Note: the PDK is modified. The flow below ran on ASAP7 with modified .lib files, in which the cells' delays, pin capacitances and power were randomly rescaled. The results are therefore not those of the original ASAP7. The other PDK files (.lef, .gds, wire RC) are unchanged.

## src/rtl/mage_div_arbiter.sv

```systemverilog
// Round-robin arbiter sharing one multi-cycle divider between NUM_REQ PEs.
// One operation in flight at a time; the result goes back over a valid/ready handshake.
//
// state    | meaning
// ---------+---------------------------------------------------------
// IDLE     | arbitrate; accept the winning request combinationally
// ISSUE    | present captured operands to the divider until accepted
// WAIT     | wait for the divider's done pulse, capture the result
// RESP     | present the result to the granted requester until taken
module mage_div_arbiter #(
  parameter int NUM_REQ = 4,
  parameter int DATA_W  = 32,
  parameter int ID_W    = $clog2(NUM_REQ)
) (
  input  logic                             clk_i,
  input  logic                             rst_i,
  input  logic [NUM_REQ-1:0]               req_valid_i,
  output logic [NUM_REQ-1:0]               req_ready_o,
  input  logic [NUM_REQ-1:0][DATA_W-1:0]   req_op_a_i,
  input  logic [NUM_REQ-1:0][DATA_W-1:0]   req_op_b_i,
  input  logic [NUM_REQ-1:0]               req_signed_i,
  output logic [NUM_REQ-1:0]               rsp_valid_o,
  input  logic [NUM_REQ-1:0]               rsp_ready_i,
  output logic [DATA_W-1:0]                rsp_quot_o,
  output logic [DATA_W-1:0]                rsp_rem_o,
  output logic                             div_valid_o,
  input  logic                             div_ready_i,
  output logic [DATA_W-1:0]                div_op_a_o,
  output logic [DATA_W-1:0]                div_op_b_o,
  output logic                             div_signed_o,
  input  logic                             div_done_i,
  input  logic [DATA_W-1:0]                div_quot_i,
  input  logic [DATA_W-1:0]                div_rem_i,
  output logic                             busy_o,
  output logic [ID_W-1:0]                  grant_id_o
);

  localparam logic [1:0] ST_IDLE  = 2'd0;
  localparam logic [1:0] ST_ISSUE = 2'd1;
  localparam logic [1:0] ST_WAIT  = 2'd2;
  localparam logic [1:0] ST_RESP  = 2'd3;

  logic [1:0]      state;
  logic [ID_W-1:0] last_grant;
  logic [ID_W-1:0] grant;
  logic [ID_W-1:0] hi_idx;
  logic [ID_W-1:0] lo_idx;
  logic            hi_any;
  logic            lo_any;

  // Downward scan leaves the lowest set index; hi_* only sees bits above last_grant.
  always_comb begin
    hi_any = 1'b0;
    hi_idx = '0;
    lo_any = 1'b0;
    lo_idx = '0;
    for (int i = NUM_REQ - 1; i >= 0; i--) begin
      if (req_valid_i[i]) begin
        lo_any = 1'b1;
        lo_idx = ID_W'(i);
        if (ID_W'(i) > last_grant) begin
          hi_any = 1'b1;
          hi_idx = ID_W'(i);
        end
      end
    end
    grant = hi_any ? hi_idx : lo_idx;
  end

  assign req_ready_o = (state == ST_IDLE && lo_any) ? (NUM_REQ'(1) << grant) : '0;
  assign rsp_valid_o = (state == ST_RESP) ? (NUM_REQ'(1) << grant_id_o) : '0;
  assign div_valid_o = (state == ST_ISSUE);
  assign busy_o      = (state != ST_IDLE);

  always_ff @(posedge clk_i) begin
    if (rst_i) begin
      state        <= ST_IDLE;
      last_grant   <= ID_W'(NUM_REQ - 1);
      grant_id_o   <= '0;
      div_op_a_o   <= '0;
      div_op_b_o   <= '0;
      div_signed_o <= 1'b0;
      rsp_quot_o   <= '0;
      rsp_rem_o    <= '0;
    end else begin
      case (state)
        ST_IDLE: begin
          if (lo_any) begin
            grant_id_o   <= grant;
            div_op_a_o   <= req_op_a_i[grant];
            div_op_b_o   <= req_op_b_i[grant];
            div_signed_o <= req_signed_i[grant];
            state        <= ST_ISSUE;
          end
        end
        ST_ISSUE: begin
          if (div_ready_i) state <= ST_WAIT;
        end
        ST_WAIT: begin
          if (div_done_i) begin
            rsp_quot_o <= div_quot_i;
            rsp_rem_o  <= div_rem_i;
            state      <= ST_RESP;
          end
        end
        ST_RESP: begin
          if (rsp_ready_i[grant_id_o]) begin
            last_grant <= grant_id_o;
            state      <= ST_IDLE;
          end
        end
        default: state <= ST_IDLE;
      endcase
    end
  end

endmodule

```

## config.mk

```make
export PLATFORM = asap7
export DESIGN_NAME = mage_div_arbiter
export DESIGN_NICKNAME = d
export VERILOG_FILES = /design/src/rtl/mage_div_arbiter.sv
export SDC_FILE = /design/constraint.sdc
export NUM_CORES = 1
export LEC_CHECK = 0
export BUFFER_PORTS_ARGS = -buffer_cell BUFx2_ASAP7_75t_R
export CORE_AREA = 1 1 17.9 18.1
export CORNER = TC
export DETAILED_ROUTE_END_ITERATION = 7
export DIE_AREA = 0 0 18.9 19.1
export GPL_ROUTABILITY_DRIVEN = 0
export HOLD_SLACK_MARGIN = 8.0
export PLACE_DENSITY = 0.8
export SLEW_MARGIN = 20
export SYNTH_ARGS = -nofsm -noshare
export SYNTH_HDL_FRONTEND = slang
export SYNTH_SLANG_ARGS = --single-unit
export TC_NLDM_LIB_FILES = /design/modified/asap7sc7p5t_AO_RVT_TT_nldm_211120.lib /design/modified/asap7sc7p5t_INVBUF_RVT_TT_nldm_220122.lib /design/modified/asap7sc7p5t_OA_RVT_TT_nldm_211120.lib /design/modified/asap7sc7p5t_SIMPLE_RVT_TT_nldm_211120.lib /design/modified/asap7sc7p5t_SEQ_RVT_TT_nldm_220123.lib
```

## constraint.sdc

```tcl
# times in ps, capacitances in fF
create_clock -name clk_i -period 356 [get_ports clk_i]
set_input_delay 35.6 -clock clk_i [delete_from_list [all_inputs] [get_ports clk_i]]
set_output_delay 35.6 -clock clk_i [all_outputs]
set_load 3 [all_outputs]
```

## asap7_excerpts/config.mk

```make
# Excerpt of asap7/config.mk
# The design's config.mk overrides what is set with ?=.
export DONT_USE_CELLS          = *x1p*_ASAP7* *xp*_ASAP7*
export DONT_USE_CELLS          += SDF* ICG*
export IO_PLACER_H             ?= M4
export IO_PLACER_V             ?= M5
export PLACE_DENSITY ?= 0.60
export MIN_ROUTING_LAYER       ?= M2
export MIN_CLK_ROUTING_LAYER   ?= M4
export MAX_ROUTING_LAYER       ?= M7
```

## asap7_excerpts/tech.lef

```lef
# Excerpt of asap7/lef/asap7_tech_1x_201209.lef
LAYER M1
  TYPE ROUTING ;
  DIRECTION VERTICAL ;
  PITCH 0.036 ;
  WIDTH 0.018 ;
END M1
LAYER M2
  TYPE ROUTING ;
  DIRECTION HORIZONTAL ;
  WIDTH 0.018 ;
  PITCH 0.045 0.036 ;
END M2
LAYER M3
  TYPE ROUTING ;
  DIRECTION VERTICAL ;
  PITCH 0.036 ;
  WIDTH 0.018 ;
END M3
LAYER M4
  TYPE ROUTING ;
  DIRECTION HORIZONTAL ;
  PITCH 0.048 ;
  WIDTH 0.024 ;
END M4
LAYER M5
  TYPE ROUTING ;
  DIRECTION VERTICAL ;
  PITCH 0.048 ;
  WIDTH 0.024 ;
END M5
LAYER M6
  TYPE ROUTING ;
  DIRECTION HORIZONTAL ;
  PITCH 0.064 ;
  WIDTH 0.032 ;
END M6
LAYER M7
  TYPE ROUTING ;
  DIRECTION VERTICAL ;
  PITCH 0.064 ;
  WIDTH 0.032 ;
  TYPE ROUTING ;
  DIRECTION VERTICAL ;
END M7
# Excerpt of asap7/lef/asap7sc7p5t_28_R_1x_220121a.lef
SITE asap7sc7p5t
  CLASS CORE ;
  SIZE 0.054 BY 0.270 ;
END asap7sc7p5t
```

## asap7_excerpts/setRC.tcl

```tcl
# Excerpt of asap7/setRC.tcl
# Resistance in kohm and capacitance in fF, per um of wire. Final timing uses extracted values instead.
set_layer_rc -layer M2 -resistance 4.62311E-02 -capacitance 1.84542E-01
set_layer_rc -layer M3 -resistance 3.63251E-02 -capacitance 1.53955E-01
set_layer_rc -layer M4 -resistance 2.03083E-02 -capacitance 1.89434E-01
set_layer_rc -layer M5 -resistance 1.93005E-02 -capacitance 1.71593E-01
set_layer_rc -layer M6 -resistance 1.18619E-02 -capacitance 1.76146E-01
set_layer_rc -layer M7 -resistance 1.25311E-02 -capacitance 1.47030E-01
set_wire_rc -signal -resistance 3.23151E-02 -capacitance 1.73323E-01
set_wire_rc -clock -resistance 5.13971E-02 -capacitance 1.44549E-01
```

## asap7_excerpts/modified/cells.lib

```liberty
/* modified .lib (not the original values) */
/* Excerpt of the modified library that the flow read. Cells: for some kinds of gate, the type with
   the most total area after synthesis of the first run. Some cells of the worst setup path after
   layout of the first run are included. Delay tables are given for some arcs of that path, cut to
   the rows and columns near its slews and loads. The other tables are samples, cut to their first
   index points. All files have the units and conditions of the first. Everything else is left out.
   */
/* /design/modified/asap7sc7p5t_AO_RVT_TT_nldm_211120.lib (modified) */
library (asap7sc7p5t_AO_RVT_TT_nldm_211120) {
  delay_model : table_lookup;
  capacitive_load_unit (1,ff);
  leakage_power_unit : "1pW";
  time_unit : "1ps";
  voltage_unit : "1V";
  nom_voltage : 0.7;
  lu_table_template (delay_template_7x7_x1) {
    variable_1 : input_net_transition;
    variable_2 : total_output_net_capacitance;
  }
  power_lut_template (power_template_7x7_x1) {
    variable_1 : input_transition_time;
    variable_2 : total_output_net_capacitance;
  }
  cell (AO211x2_ASAP7_75t_R) {
    area : 0.23328;
    leakage_power () {
      value : 180.254;
    }
    pin (Y) {
      direction : output;
      function : "(A1 * A2) + (B) + (C)";
      max_capacitance : 92.16;
      internal_power () {
        related_pin : "C";
        when : "(!A1 * !A2 * !B)";
        rise_power (power_template_7x7_x1) {
          index_1 ("5, 10");
          index_2 ("1.44, 2.88, 5.76");
          values ( \
            "0.102127, 0.107542, 0.113396", \
            "0.0971319, 0.102396, 0.108178" \
          );
        }
      }
    }
    pin (A1) {
      direction : input;
      capacitance : 1.04035;
    }
    pin (A2) {
      direction : input;
      capacitance : 0.980248;
    }
    pin (B) {
      direction : input;
      capacitance : 0.943154;
    }
    pin (C) {
      direction : input;
      capacitance : 0.988849;
    }
  }
  cell (AO21x1_ASAP7_75t_R) {
    area : 0.08748;
    pin (Y) {
      direction : output;
      function : "(A1 * A2) + (B)";
      max_capacitance : 46.08;
      timing () {
        related_pin : "A1";
        timing_sense : positive_unate;
        timing_type : combinational;
        cell_fall (delay_template_7x7_x1) {
          index_1 ("5, 10");
          index_2 ("0.72, 1.44, 2.88");
          values ( \
            "25.0229, 28.8809, 35.5597", \
            "26.884, 30.747, 37.4383" \
          );
        }
      }
    }
    pin (A1) {
      direction : input;
      capacitance : 0.639429;
    }
    pin (A2) {
      direction : input;
      capacitance : 0.655523;
    }
    pin (B) {
      direction : input;
      capacitance : 0.656348;
    }
  }
}
/* /design/modified/asap7sc7p5t_INVBUF_RVT_TT_nldm_220122.lib (modified) */
library (asap7sc7p5t_INVBUF_RVT_TT_nldm_211120) {
  lu_table_template (delay_template_7x7_x1) {
    variable_1 : input_net_transition;
    variable_2 : total_output_net_capacitance;
  }
  cell (BUFx2_ASAP7_75t_R) {
    area : 0.0729;
    leakage_power () {
      value : 88.6769;
    }
    pin (Y) {
      direction : output;
      function : "A";
      max_capacitance : 92.16;
    }
    pin (A) {
      direction : input;
      capacitance : 0.534279;
    }
  }
  cell (BUFx3_ASAP7_75t_R) {
    area : 0.08748;
    pin (Y) {
      direction : output;
      function : "A";
      max_capacitance : 92.16;
      timing () {
        related_pin : "A";
        timing_sense : positive_unate;
        timing_type : combinational;
        cell_rise (delay_template_7x7_x1) {
          index_1 ("5, 10, 20");
          index_2 ("1.44, 2.88, 5.76");
          values ( \
            "19.7833, 22.8885, 28.3339", \
            "22.0693, 25.159, 30.6011", \
            "26.3151, 29.3741, 34.7797" \
          );
        }
      }
    }
    pin (A) {
      direction : input;
      capacitance : 0.62959;
    }
  }
  cell (INVx1_ASAP7_75t_R) {
    area : 0.04374;
    leakage_power () {
      value : 27.1142;
    }
    pin (Y) {
      direction : output;
      function : "!A";
      max_capacitance : 46.08;
      timing () {
        related_pin : "A";
        timing_sense : negative_unate;
        timing_type : combinational;
        cell_rise (delay_template_7x7_x1) {
          index_1 ("5, 10, 20");
          index_2 ("0.72, 1.44");
          values ( \
            "6.69994, 9.54601", \
            "8.43838, 11.2674", \
            "11.2454, 14.8105" \
          );
        }
      }
    }
    pin (A) {
      direction : input;
      capacitance : 0.675722;
    }
  }
}
/* /design/modified/asap7sc7p5t_OA_RVT_TT_nldm_211120.lib (modified) */
library (asap7sc7p5t_OA_RVT_TT_nldm_211120) {
  lu_table_template (delay_template_7x7_x1) {
    variable_1 : input_net_transition;
    variable_2 : total_output_net_capacitance;
  }
  power_lut_template (power_template_7x7_x1) {
    variable_1 : input_transition_time;
    variable_2 : total_output_net_capacitance;
  }
  cell (OA211x2_ASAP7_75t_R) {
    area : 0.11664;
    leakage_power () {
      value : 164.784;
    }
    pin (Y) {
      direction : output;
      function : "(A1 * B * C) + (A2 * B * C)";
      max_capacitance : 92.16;
      timing () {
        related_pin : "A1";
        timing_sense : positive_unate;
        timing_type : combinational;
        cell_rise (delay_template_7x7_x1) {
          index_1 ("5, 10, 20");
          index_2 ("1.44, 2.88");
          values ( \
            "24.7467, 28.6851", \
            "26.0722, 30.0154", \
            "28.9836, 32.9127" \
          );
        }
      }
      internal_power () {
        related_pin : "C";
        when : "(!A1 * A2 * B)";
        rise_power (power_template_7x7_x1) {
          index_1 ("5, 10");
          index_2 ("1.44, 2.88");
          values ( \
            "0.127716, 0.131911", \
            "0.126378, 0.130668" \
          );
        }
      }
    }
    pin (A1) {
      direction : input;
      capacitance : 0.541782;
    }
    pin (A2) {
      direction : input;
      capacitance : 0.573768;
    }
    pin (B) {
      direction : input;
      capacitance : 0.437131;
    }
    pin (C) {
      direction : input;
      capacitance : 0.448944;
    }
  }
}
/* /design/modified/asap7sc7p5t_SIMPLE_RVT_TT_nldm_211120.lib (modified) */
library (asap7sc7p5t_SIMPLE_RVT_TT_nldm_211120) {
  lu_table_template (delay_template_7x7_x1) {
    variable_1 : input_net_transition;
    variable_2 : total_output_net_capacitance;
  }
  cell (AND2x2_ASAP7_75t_R) {
    area : 0.08748;
    leakage_power () {
      value : 98.8588;
    }
    pin (Y) {
      direction : output;
      function : "(A * B)";
      max_capacitance : 92.16;
      timing () {
        related_pin : "B";
        timing_sense : positive_unate;
        timing_type : combinational;
        cell_fall (delay_template_7x7_x1) {
          index_1 ("20, 40");
          index_2 ("1.44, 2.88, 5.76");
          values ( \
            "28.5158, 32.1328, 38.345", \
            "36.0741, 39.8166, 46.0097" \
          );
        }
      }
    }
    pin (A) {
      direction : input;
      capacitance : 0.575158;
    }
    pin (B) {
      direction : input;
      capacitance : 0.626323;
    }
  }
  cell (NAND2x1_ASAP7_75t_R) {
    area : 0.08748;
    leakage_power () {
      value : 76.6378;
    }
    pin (Y) {
      direction : output;
      function : "(!A) + (!B)";
      max_capacitance : 46.08;
      timing () {
        related_pin : "A";
        timing_sense : negative_unate;
        timing_type : combinational;
        cell_rise (delay_template_7x7_x1) {
          index_1 ("5, 10, 20");
          index_2 ("0.72, 1.44, 2.88");
          values ( \
            "13.9053, 17.8773, 25.6246", \
            "16.2039, 20.3064, 28.0277", \
            "21.1059, 25.131, 32.9481" \
          );
        }
      }
    }
    pin (A) {
      direction : input;
      capacitance : 0.891165;
    }
    pin (B) {
      direction : input;
      capacitance : 0.891298;
    }
  }
  cell (NOR2x1_ASAP7_75t_R) {
    area : 0.08748;
    leakage_power () {
      value : 63.1884;
    }
    pin (Y) {
      direction : output;
      function : "(!A * !B)";
      max_capacitance : 46.08;
      timing () {
        related_pin : "B";
        timing_sense : negative_unate;
        timing_type : combinational;
        cell_rise (delay_template_7x7_x1) {
          index_1 ("10, 20");
          index_2 ("0.72, 1.44, 2.88");
          values ( \
            "8.64497, 11.3292, 16.3514", \
            "10.9273, 14.0844, 19.2445" \
          );
        }
      }
    }
    pin (A) {
      direction : input;
      capacitance : 1.08147;
    }
    pin (B) {
      direction : input;
      capacitance : 1.09855;
    }
  }
  cell (OR3x1_ASAP7_75t_R) {
    area : 0.08748;
    leakage_power () {
      value : 76.0656;
    }
    pin (Y) {
      direction : output;
      function : "(A) + (B) + (C)";
      max_capacitance : 46.08;
      timing () {
        related_pin : "A";
        timing_sense : positive_unate;
        timing_type : combinational;
        cell_fall (delay_template_7x7_x1) {
          index_1 ("10, 20");
          index_2 ("0.72, 1.44, 2.88, 5.76");
          values ( \
            "25.1785, 28.5584, 34.1242, 43.8078", \
            "27.8765, 31.2483, 36.8073, 46.4979" \
          );
        }
      }
    }
    pin (A) {
      direction : input;
      capacitance : 0.508698;
    }
    pin (B) {
      direction : input;
      capacitance : 0.475633;
    }
    pin (C) {
      direction : input;
      capacitance : 0.475879;
    }
  }
}
/* /design/modified/asap7sc7p5t_SEQ_RVT_TT_nldm_220123.lib (modified) */
library (asap7sc7p5t_SEQ_RVT_TT_nldm_220123) {
  lu_table_template (delay_template_7x7) {
    variable_1 : input_net_transition;
    variable_2 : total_output_net_capacitance;
  }
  power_lut_template (passive_power_template_7x1) {
    variable_1 : input_transition_time;
  }
  cell (DFFHQNx1_ASAP7_75t_R) {
    area : 0.2916;
    leakage_power () {
      value : 206.763;
    }
    pin (QN) {
      direction : output;
      function : "IQN";
      max_capacitance : 46.08;
      timing () {
        related_pin : "CLK";
        timing_sense : non_unate;
        timing_type : rising_edge;
        cell_fall (delay_template_7x7) {
          index_1 ("10, 20");
          index_2 ("1.44, 2.88");
          values ( \
            "45.5589, 52.7943", \
            "48.4063, 55.6402" \
          );
        }
      }
    }
    pin (CLK) {
      direction : input;
      capacitance : 0.427262;
      internal_power () {
        when : "(!D * !QN)";
        fall_power (passive_power_template_7x1) {
          index_1 ("5, 10");
          values ( \
            "0.470546, 0.467732" \
          );
        }
      }
    }
    pin (D) {
      direction : input;
      capacitance : 0.50294;
    }
    ff (IQN,IQNN) {
      clocked_on : "CLK";
      next_state : "!D";
    }
  }
}
```

# results with the modified .lib
Cells and area after synthesis of the first run, for the excerpt's cell types

Cells by type:

| cell type                     | number | area of all instances (um^2) |
|---|---|---|
| DFFHQNx1                      | 135    | 39.366 |
| OA211x2                       | 132    | 15.396 |
| AO211x2                       | 60     | 13.997 |
| AND2x2                        | 75     | 6.561 |
| BUFx2                         | 88     | 6.415 |
| NAND2x1                       | 73     | 6.386 |
| INVx1                         | 141    | 6.167 |
| NOR2x1                        | 44     | 3.849 |
| BUFx3                         | 10     | 0.875 |
| AO21x1                        | 5      | 0.437 |
| OR3x1                         | 5      | 0.437 |
| types not in the excerpt (11) | 183    | 22.861 |
| total                         | 951    | 122.749 |

Worst setup path after layout of the first run, arc by arc

Extracted parasitics: loads include the wires, and delays are computed at the effective capacitance, not at the whole load.

Path type: reg2out
Launch clock arrival: 110.2 ps

Arc by arc:

| cell type | timing arc | edges      | wire delay to the input (ps) | input transition (ps) | fanout | output load (fF) | arc delay (ps) |
|---|---|---|---|---|---|---|---|
| DFFHQNx1  | CLK->QN    | rise->fall | 0.0                          | 19.4                  | 3      | 2.77             | 54.7 |
| AND2x2    | B->Y       | fall->fall | 0.4                          | 30.2                  | 2      | 2.43             | 34.8 |
| BUFx6f    | A->Y       | fall->fall | 0.3                          | 16.0                  | 2      | 1.99             | 24.7 |
| AO21x1    | A1->Y      | fall->fall | 0.2                          | 8.9                   | 2      | 1.29             | 29.5 |
| OR3x1     | A->Y       | fall->fall | 0.1                          | 17.8                  | 2      | 1.92             | 32.5 |
| BUFx6f    | A->Y       | fall->fall | 0.1                          | 19.3                  | 3      | 4.14             | 28.0 |
| NOR2x1    | B->Y       | fall->rise | 1.2                          | 13.4                  | 1      | 0.97             | 10.4 |
| BUFx3     | A->Y       | rise->rise | 0.1                          | 12.6                  | 1      | 3.39             | 27.0 |

Data arrival time: 354.5 ps
Required time: 320.4 ps
Setup slack: -34.1 ps

# results with the modified .lib
==> run_results.csv, run 1 <==
group,metric,value,unit
synthesis,synth.area.top_cells,"DFFHQNx1 (32%), OA211x2 (13%), AO211x2 (11%), AO22x1 (7.5%), AND2x2 (5.3%)",
route,vias,14086,
die,die_w,18.9,µm
power,p_int,0.814,mW
power,pwr-share-seq,34.1,%
clock_network,clock_latency,110,ps
placed_design,hpwl,2.93,mm
die,rows,63,
sta,max-slew-margin-rel,33.3,%
die,io_pins,477,
sta,fin_setup_tns,-301,ps
synthesis,synth_top_area_share,32.1,%
route,vias_per_cell,6.95,
critical_path,worst-endpoint-required,320,ps
power,ir_drop,3320,µV
power,finalPower,1.31,mW
cells_and_area,diodes,0,
sta,fmax,2.56,GHz
global_route,grt.overflow.total,0,
critical_path,crit_type,"register to output pin",
placed_design,dp.cells,1501,
run_status,violations,"setup timing",
critical_path,path_max_fanout,3,
synthesis,synth_compound_area_share,39.7,%
critical_path,slowest_stage,"DFFHQNx1",
die,die-area,361,µm²
sta,finalSetupViolCount,25,
critical_path,worstReg2RegStart,"last_grant[0]",
global_route,grtUsageTotal,14.4,%
synthesis,synth-seq-cells,135,
synthesis,seq_area_frac_synth,32.1,%
critical_path,crit_family,"buffers and inverters",
synthesis,synthCells,951,
cells_and_area,fin_cells,2026,
power,netSwitchingFraction,37.8,%
critical_path,cp.depth,7,
route,drt_wl_total,4.87,mm
worst_hold_path,hp-class,"primary input to register",
run,max_cap_viol_count,0,
sta,rsz0062_at_grt,"true",
critical_path,crit_path_start,"last_grant[0]",
global_route,grt_max_degree,61,
cells_and_area,drive_above_1_share,73.8,%
cells_and_area,areaGrowthSynthToFinish,64.6,%
critical_path,worst-path-buf-inv,3,
route,dr_wl_m4,654,µm
power,p_comb_share,37.2,%
route,routed.top_layer,"M7",
synthesis,synth_xor_area_share,0,%
power,p_clk_share,28.7,%
synthesis,synth_comb_area_leader,"compound AO/OA/AOI/OAI gates",
critical_path,slowest_delay,55,ps
placed_design,io_buffers,476,
power,p_leak,144,nW
die,die-height,19.1,µm
clock_network,cts_tree,"built",
sta,period_share,110,%
critical_path,critPathArrivalTime,355,ps
sta,setup_ws,-34.1,ps
sta,finalHoldViolCount,0,
synthesis,synthSimpleGateAreaFrac,17.0,%
synthesis,synth_fa_ha_area_share,0,%
synthesis,syn_nets,1287,
route,routed-wl-m3,2.31,mm
sta,final.min_clock_period,390,ps
power,p_switching,0.495,mW
critical_path,crit_chain,"AND2x2, BUFx6f, AO21x1, OR3x1, BUFx6f, NOR2x1, BUFx3",
route,detail_route.wl_per_cell,2.40,µm
clock_network,cts.sink_count,135,
critical_path,crit_end,"req_ready_o[2]",
global_route,grt_pass1_wl,6.60,mm
sta,tightestPinTransition,213,ps
synthesis,syn_area,123,µm²
route,route.detailed.drc,0,
route,first_pass_iters,4,
clock_network,htree_num_levels,4,
clock_network,clkSlewWorstSetupHoldPaths,20,ps
critical_path,r2r-end,"div_op_a_o[2]",
die,core_area,287,µm²
sta,skew,6.04,ps
synthesis,avgSynthCellArea,0.129,µm²
critical_path,reg2reg_depth,9,
die,start_util,42.8,%
run_status,status,"complete, but fails checks",
synthesis,synth_cell_types,22,
critical_path,r2r_slack,-17,ps
route,wl_m2,1.50,mm
sta,slew_violations,0,
cells_and_area,nets,2223,
clock_network,clockRootBuffer,"BUFx4",
route,ant_nets,0,
power,power_density,6480,mW/mm²
synthesis,synth_top_cell_by_area,"DFFHQNx1",
synthesis,ys.warnings.count,1,
critical_path,cp-start-kind,"register",
route,initialDrtViolationCount,424,
clock_network,cts_made_buffers,17,
global_route,grt_pass1_vias,12673,
critical_path,cp-end-kind,"output pin",
critical_path,cpMostUsedCell,"BUFx6f",
clock_network,clk_path_buf_depth,2,
[layout by cell type, fill, tap and decap left out, drive strengths merged]
master | netlist | layout
BUF | 101 | 1040
AND4 | 1 | 1
OA211 | 132 | 132
OR3 | 5 | 5
AND2 | 75 | 75
NAND2 | 73 | 73
OAI21 | 1 | 1
OA21 | 31 | 31
NOR2 | 44 | 44
OR2 | 3 | 3
DFFHQN | 135 | 135
AND3 | 35 | 35
AO21 | 5 | 5
AO22 | 70 | 70
AOI21 | 1 | 1
AO211 | 60 | 60
AO222 | 35 | 35
AOI211 | 1 | 1
INV | 141 | 151
OR4 | 2 | 2
[synthesized netlist by cell type]
library cell / n
BUFx3: 10
NOR2x1: 44
OR4x1: 2
INVx1: 141
OR3x1: 5
AO21x1: 5
DFFHQNx1: 135
AND4x1: 1
AOI211x1: 1
BUFx4f: 3
AND3x1: 35
AO211x2: 60
AO222x2: 35
AO22x1: 70
OA211x2: 132
AND2x2: 75
AOI21x1: 1
OR2x2: 3
BUFx2: 88
OAI21x1: 1
NAND2x1: 73
OA21x2: 31
[worst min path at each step]
stage                        start             end  slack (ps)  cells past startpoint
finish               req_op_a_i[9]   div_op_a_o[9]          14                      4
global route        req_op_a_i[91]  div_op_a_o[27]           8                      4
floorplan            div_quot_i[0]   rsp_quot_o[0]          54                      1
CTS                 req_op_a_i[63]  div_op_a_o[31]         -26                      3
detailed placement   div_rem_i[29]   rsp_rem_o[29]          76                      2
global placement    div_quot_i[30]  rsp_quot_o[30]          76                      2
[cell type report]
| class | instances | area [µm²] |
|---|---|---|
| repair buffers | 1018 | 77.4 |
| clock inverters | 10 | 0.831 |
| well taps | 126 | 3.67 |
| multi-input cells | 574 | 70.0 |
| inverters | 141 | 6.18 |
| fillers | 1180 | 84.5 |
| flip-flops and latches | 135 | 39.4 |
| clock buffers | 22 | 4.58 |
[timing repair]
item,CTS,global route
hold buffers,310,169
endpoints found under the hold margin,131,60
setup endpoints to repair,4,56
setup buffers,14,1
pin swaps,5,3
resized for setup,13,19
[metal layers]
layer  track usage [%]  vias to the layer above
M3                27.5                     1373
M4                6.34                      369
M5                7.22                        6
M1                   -                     5244
M6                   0                        2
M2                29.8                     7092
M7                   0                        -
[flip-flops by register name, summed over array words and instances, names as in the netlist]
register	count
rsp_quot_o	32
div_op_b_o	32
state	2
grant_id_o	2
rsp_rem_o	32
last_grant	2
div_op_a_o	32
div_signed_o	1
[cell families (layout without fill, tap and decap cells)]
family	Yosys count	in the layout
compound gates	336	336
buf+inv	242	1191
flops	135	135
simple gates	238	238
[worst register-to-register path: stages, from the launching register on]
cell	delay, ps
DFFHQNx1	55
BUFx3	30
NAND2x1	14
OA211x2	46
OAI21x1	19
BUFx3	40
BUFx3	35
BUFx6f	37
AO211x2	51
AND3x1	32
[power by group through the flow]
| stage | logic (mW) | clock network (mW) | registers, mW |
|---|---|---|---|
| 6_report | 0.487 | 0.375 | 0.447 |
| 5_1_grt | 0.505 | 0.394 | 0.448 |
| 2_1_floorplan | 0.275 | 0 | 0.457 |
| 3_3_place_gp | 0.390 | 0 | 0.460 |
| 4_1_cts | 0.445 | 0.378 | 0.446 |
| 3_5_place_dp | 0.394 | 0 | 0.460 |
[per-stage QoR]
step                      worst slack, ps  util [%]  cell area [µm²]  hold slack [ps]
after detailed placement             18.6      55.6              159             75.7
after global routing                -46.9      70.5              202             7.71
after global placement               25.6      55.6              159             75.6
final                               -34.1      70.5              202             14.3
after CTS                           -35.4      66.0              189            -25.8
after floorplan                      5.61         -              123             54.5
Note: power is estimated with default switching activity, not from simulation.
==> inputs of run 2 (changes only) <==
--- a/config.mk
+++ b/config.mk
@@ -5,14 +5,16 @@
 export SDC_FILE = /design/constraint.sdc
 export NUM_CORES = 1
 export LEC_CHECK = 0
-export BUFFER_PORTS_ARGS = -buffer_cell BUFx2_ASAP7_75t_R
-export CORE_AREA = 1 1 17.9 18.1
+export CELL_PAD_IN_SITES_DETAIL_PLACEMENT = 0
+export CELL_PAD_IN_SITES_GLOBAL_PLACEMENT = 1
+export CORE_AREA = 1 1 18 18.2
 export CORNER = TC
 export DETAILED_ROUTE_END_ITERATION = 7
-export DIE_AREA = 0 0 18.9 19.1
+export DIE_AREA = 0 0 19 19.2
+export DONT_BUFFER_PORTS = 1
 export GPL_ROUTABILITY_DRIVEN = 0
 export HOLD_SLACK_MARGIN = 8.0
-export PLACE_DENSITY = 0.8
+export PLACE_DENSITY = 0.81
 export SLEW_MARGIN = 20
 export SYNTH_ARGS = -nofsm -noshare
 export SYNTH_HDL_FRONTEND = slang
# results with the modified .lib
==> run 2 against run 1 <==
The run ends with hold timing, setup timing unresolved. Setup slack improved by 18 ps. Hold slack got worse by 36 ps. Sequential power barely moved. Clock skew rose by 3.1 ps. Wire length fell by 12%. Clock-buffer cell count rose by 2. Critical endpoint is now req_ready_o[3]. Largest cell class is now multi-input gates.
==> run_results.csv, run 2 (synthesized netlist as in run 1, its figures left out) <==
group,metric,value,unit
sta,skew,9.13,ps
die,io_pins,477,
cells_and_area,fin_cells,1522,
run,max_cap_viol_count,0,
critical_path,cp-start-kind,"register",
critical_path,cpMostUsedCell,"AND2x4",
power,p_clk_share,30.4,%
die,die-area,365,µm²
clock_network,htree_num_levels,4,
power,pwr-share-seq,36.7,%
route,routed-wl-m3,1.86,mm
route,detail_route.wl_per_cell,2.83,µm
sta,slew_violations,0,
power,p_int,0.768,mW
route,first_pass_iters,4,
critical_path,crit_family,"simple AND/OR/NAND/NOR gates",
run_status,violations,"hold timing, setup timing",
critical_path,slowest_delay,58,ps
global_route,grtUsageTotal,11.8,%
cells_and_area,diodes,0,
route,route.detailed.drc,0,
critical_path,path_max_fanout,4,
critical_path,crit_chain,"AND2x4, AOI211x1, OR2x2, BUFx12f, AND2x4, NOR2x2",
placed_design,io_buffers,0,
critical_path,cp-end-kind,"output pin",
critical_path,worst-endpoint-required,320,ps
clock_network,clk_path_buf_depth,2,
critical_path,r2r_slack,-2,ps
die,die-height,19.2,µm
route,dr_wl_m4,695,µm
sta,max-slew-margin-rel,26.4,%
cells_and_area,nets,1719,
route,wl_m2,1.39,mm
sta,rsz0062_at_grt,"true",
sta,period_share,104,%
route,drt_wl_total,4.31,mm
global_route,grt_pass1_wl,5.39,mm
cells_and_area,drive_above_1_share,63.8,%
critical_path,worst-path-buf-inv,1,
sta,fmax,2.69,GHz
clock_network,cts_made_buffers,17,
cells_and_area,layout_common_cells,"BUFx2 (466), INVx1 (140), DFFHQNx1 (135), OA211x2 (132)",
power,p_comb_share,32.9,%
die,start_util,42.6,%
sta,finalSetupViolCount,6,
route,initialDrtViolationCount,277,
sta,setup_ws,-15.8,ps
worst_hold_path,hp-class,"primary input to register",
global_route,grt_max_degree,129,
sta,finalHoldViolCount,65,
clock_network,cts_tree,"built",
die,core_area,288,µm²
global_route,grt_pass1_vias,9463,
die,die_w,19,µm
placed_design,post-place-ws,25.6,ps
clock_network,clkSlewWorstSetupHoldPaths,22,ps
cells_and_area,final_common_cell,"BUFx2",
sta,tightestPinTransition,235,ps
route,vias,11768,
global_route,grt.overflow.total,0,
clock_network,cts.sink_count,135,
die,rows,63,
power,p_leak,120,nW
placed_design,dp.cells,1001,
route,vias_per_cell,7.73,
critical_path,slowest_stage,"DFFHQNx1",
clock_network,clock_latency,113,ps
critical_path,crit_type,"register to output pin",
placed_design,hpwl,2.52,mm
sta,fin_hold_ws,-21.6,ps
power,power_density,7310,mW/mm²
power,p_switching,0.451,mW
power,ir_drop,2990,µV
sta,final.min_clock_period,372,ps
clock_network,clockRootBuffer,"BUFx4",
cells_and_area,areaGrowthSynthToFinish,35.8,%
run_status,status,"complete, but fails checks",
critical_path,critPathArrivalTime,336,ps
power,netSwitchingFraction,37.0,%
route,ant_nets,0,
## run 2: cell count changes in the layout (fill, tap and decap cells not counted), sizes merged
cell	delta
INV	-2
BUF	-502
## run 2: metrics by stage
stage	power [mW]	area [µm²]	setup TNS, ps	utilization, %
after detailed placement	0.761	122	0	42.4
after global routing	1.25	167	-118	57.8
after CTS	1.17	146	-72.7	50.7
final	1.22	167	-50.3	57.8
after floorplan	0.731	123	0	-
after global placement	0.760	122	0	42.4
## run 2: layout make-up
type	instances	area, µm²
Fill cell	1170	122
Multi-Input combinational cell	574	70.0
Timing Repair Buffer	514	42.0
Sequential cell	135	39.4
Inverter	141	6.18
Clock buffer	24	4.78
Tap cell	126	3.67
Clock inverter	8	0.627
## run 2: final timing paths
| path | cells after the start | end | start |
|---|---|---|---|
| max reg2reg | 7 | div_op_b_o[24] | last_grant[0] |
| min reg2reg | 2 | div_op_b_o[18] | div_op_b_o[18] |
| min | 3 | div_op_a_o[8] | req_op_a_i[40] |
| max | 6 | req_ready_o[3] | last_grant[0] |
## run 2: worst reg2reg max path: stages, from the launching register on
cell and delay, ps:
DFFHQNx1 58, NAND2x1 30, OA211x2 36, BUFx6f 41
OA211x2 97, AO211x2 29, BUFx2 24, AND3x1 27
## run 2: power by group through the flow
stage | Combinational [mW] | Clock [mW] | Sequential [mW]
after floorplan | 0.275 | 0 | 0.457
after global placement | 0.299 | 0 | 0.460
after detailed placement | 0.300 | 0 | 0.460
after CTS | 0.349 | 0.376 | 0.445
after global routing | 0.417 | 0.389 | 0.448
final | 0.401 | 0.371 | 0.447
## run 2: routing by layer
| metal | global-route usage [%] | vias to the layer above | share of wire [%] |
|---|---|---|---|
| M6 | 0 | 0 | 0 |
| M5 | 6.51 | 0 | 8.6 |
| M4 | 8.19 | 316 | 16 |
| M1 | - | 4236 | - |
| M3 | 19.5 | 1289 | 43 |
| M2 | 24.8 | 5927 | 32 |
| M7 | 0 | - | 0 |
## run 2: what timing repair did
item | 4_1_cts | 5_1_grt
setup buffers | 13 | 1
gates cloned | 4 | 5
setup endpoints to repair | 4 | 61
pin swaps | 6 | 5
endpoints found under the hold margin | 134 | 131
hold buffers | 211 | 255
==> inputs of run 3 (changes only) <==
--- a/config.mk
+++ b/config.mk
@@ -14,6 +14,7 @@
 export DONT_BUFFER_PORTS = 1
 export GPL_ROUTABILITY_DRIVEN = 0
 export HOLD_SLACK_MARGIN = 8.0
+export MAX_ROUTING_LAYER = M5
 export PLACE_DENSITY = 0.81
 export SLEW_MARGIN = 20
 export SYNTH_ARGS = -nofsm -noshare
# results with the modified .lib
==> run 3 against run 2 <==
The flow still finishes with violations (hold timing, setup timing). Final cell count is 0.46% higher. First-iteration DRC count is 42% higher. Sequential share of layout area is 0.15 points lower. Hold slack worse by 0.40 ps. Critical path type is now register to register. Critical endpoint is now rsp_rem_o[8].
==> run_results.csv, run 3 (synthesized netlist as in run 1, its figures left out) <==
group,metric,value,unit
die,die-area,365,µm²
route,vias_per_cell,7.74,
clock_network,clkSlewWorstSetupHoldPaths,22,ps
die,io_pins,477,
global_route,grt_pass1_vias,9445,
placed_design,hpwl,2.51,mm
sta,slew_violations,0,
route,drt_wl_total,4.22,mm
route,ant_nets,0,
power,pwr-share-seq,35.9,%
critical_path,cp-start-kind,"register",
global_route,grt.overflow.total,0,
route,route.detailed.drc,0,
sta,finalSetupViolCount,62,
sta,fmax,2.57,GHz
cells_and_area,fillers,1194,
die,core_area,288,µm²
power,p_leak,120,nW
cells_and_area,layout_common_cells,"BUFx2 (468), INVx1 (140), DFFHQNx1 (134), OA211x2 (132)",
run_status,status,"complete, but fails checks",
cells_and_area,areaGrowthSynthToFinish,36.7,%
sta,setup_ws,-33.6,ps
sta,finalHoldViolCount,64,
placed_design,io_buffers,0,
die,rows,63,
sta,tightestPinTransition,204,ps
power,ir_drop,2720,µV
route,first_pass_iters,4,
clock_network,cts_made_buffers,17,
global_route,grt_max_degree,129,
cells_and_area,final_common_cell,"BUFx2",
cells_and_area,layout.area.seq,39.4,µm²
power,p_switching,0.462,mW
cells_and_area,diodes,0,
die,start_util,42.6,%
sta,skew,8.34,ps
sta,period_share,109,%
clock_network,clock_latency,112,ps
clock_network,cts.sink_count,135,
sta,max-slew-margin-rel,36.2,%
sta,final.min_clock_period,390,ps
power,p_int,0.784,mW
power,p_comb_share,32.8,%
sta,fin_hold_ws,-22.0,ps
route,vias,11832,
power,power_density,7430,mW/mm²
critical_path,crit_type,"register to register",
cells_and_area,post-route-util,58.2,%
clock_network,clk_path_buf_depth,2,
critical_path,path_max_fanout,128,
critical_path,worst-endpoint-required,453,ps
die,die_w,19,µm
route,initialDrtViolationCount,393,
placed_design,dpl_cell_area,122,µm²
critical_path,critPathArrivalTime,487,ps
cells_and_area,final_area,168,µm²
cells_and_area,drive_above_1_share,64.3,%
route,detail_route.wl_per_cell,2.76,µm
cells_and_area,nets,1726,
cells_and_area,multi_input_area,70.0,µm²
power,p_clk_share,31.4,%
run,max_cap_viol_count,0,
worst_hold_path,hp-class,"primary input to register",
critical_path,cp-end-kind,"register",
die,die-height,19.2,µm
run_status,violations,"hold timing, setup timing",
global_route,grtUsageTotal,15.2,%
clock_network,cts_tree,"built",
sta,rsz0062_at_grt,"true",
global_route,grt_pass1_wl,5.34,mm
clock_network,clockRootBuffer,"BUFx4",
clock_network,htree_num_levels,4,
power,netSwitchingFraction,37.1,%
-- run 3: critical path, cell delays in order, from the launching register on --
cell	delay, ps
DFFHQNx1	53
BUFx3	33
BUFx3	33
OR3x1	36
BUFx24	47
NAND2x1	53
OA211x2	35
BUFx2	26
-- run 3: power groups by stage --
stage / clock (mW) / combinational (mW) / sequential, mW
floorplan: 0 / 0.275 / 0.457
CTS: 0.396 / 0.347 / 0.445
global route: 0.410 / 0.423 / 0.448
global placement: 0 / 0.299 / 0.461
finish: 0.391 / 0.408 / 0.447
detailed placement: 0 / 0.300 / 0.461
-- run 3: stage by stage --
stage                     std cells  total power, mW  setup TNS [ps]  worst slack [ps]
after CTS                      1260             1.19            -129             -20.9
final                          1529             1.25            -973             -33.6
after detailed placement       1000            0.760               0              22.3
after floorplan                 951            0.731               0              5.61
after global routing           1529             1.28            -801             -38.6
after global placement         1000            0.759               0              22.6
-- run 3: worst paths after layout --
kind / from / endpoint / slack, ps / cells after the start
setup reg to reg: state[1] / rsp_rem_o[8] / -34 / 7
hold / removal: req_op_b_i[33] / div_op_b_o[1] / -22 / 3
hold reg to reg: div_op_b_o[18] / div_op_b_o[18] / 81 / 2
setup / recovery: state[1] / rsp_rem_o[8] / -34 / 7
-- run 3: cell type report --
type                    count  share of cell area, %
multi-input cells         574                   41.7
repair buffers            521                   25.5
flip-flops and latches    135                   23.5
inverters                 141                   3.68
clock buffers              23                   2.98
well taps                 126                   2.19
clock inverters             9                  0.452
-- run 3: what timing repair did --
item	in CTS	in global routing
endpoints found under the hold margin	135	131
cloned	3	10
hold buffers	213	256
endpoints found under the setup margin	4	57
pin swaps	6	9
setup buffers	12	4
-- run 3: routing by layer --
| metal | vias to the layer above | GRT usage (%) | wire [µm] |
|---|---|---|---|
| M1 | 4250 | - | - |
| M5 | 0 | 5.96 | 337 |
| M2 | 5909 | 25.5 | 1360 |
| M4 | 291 | 6.60 | 666 |
| M3 | 1382 | 20.0 | 1860 |
| M7 | - | - | 0 |
| M6 | 0 | - | 0 |
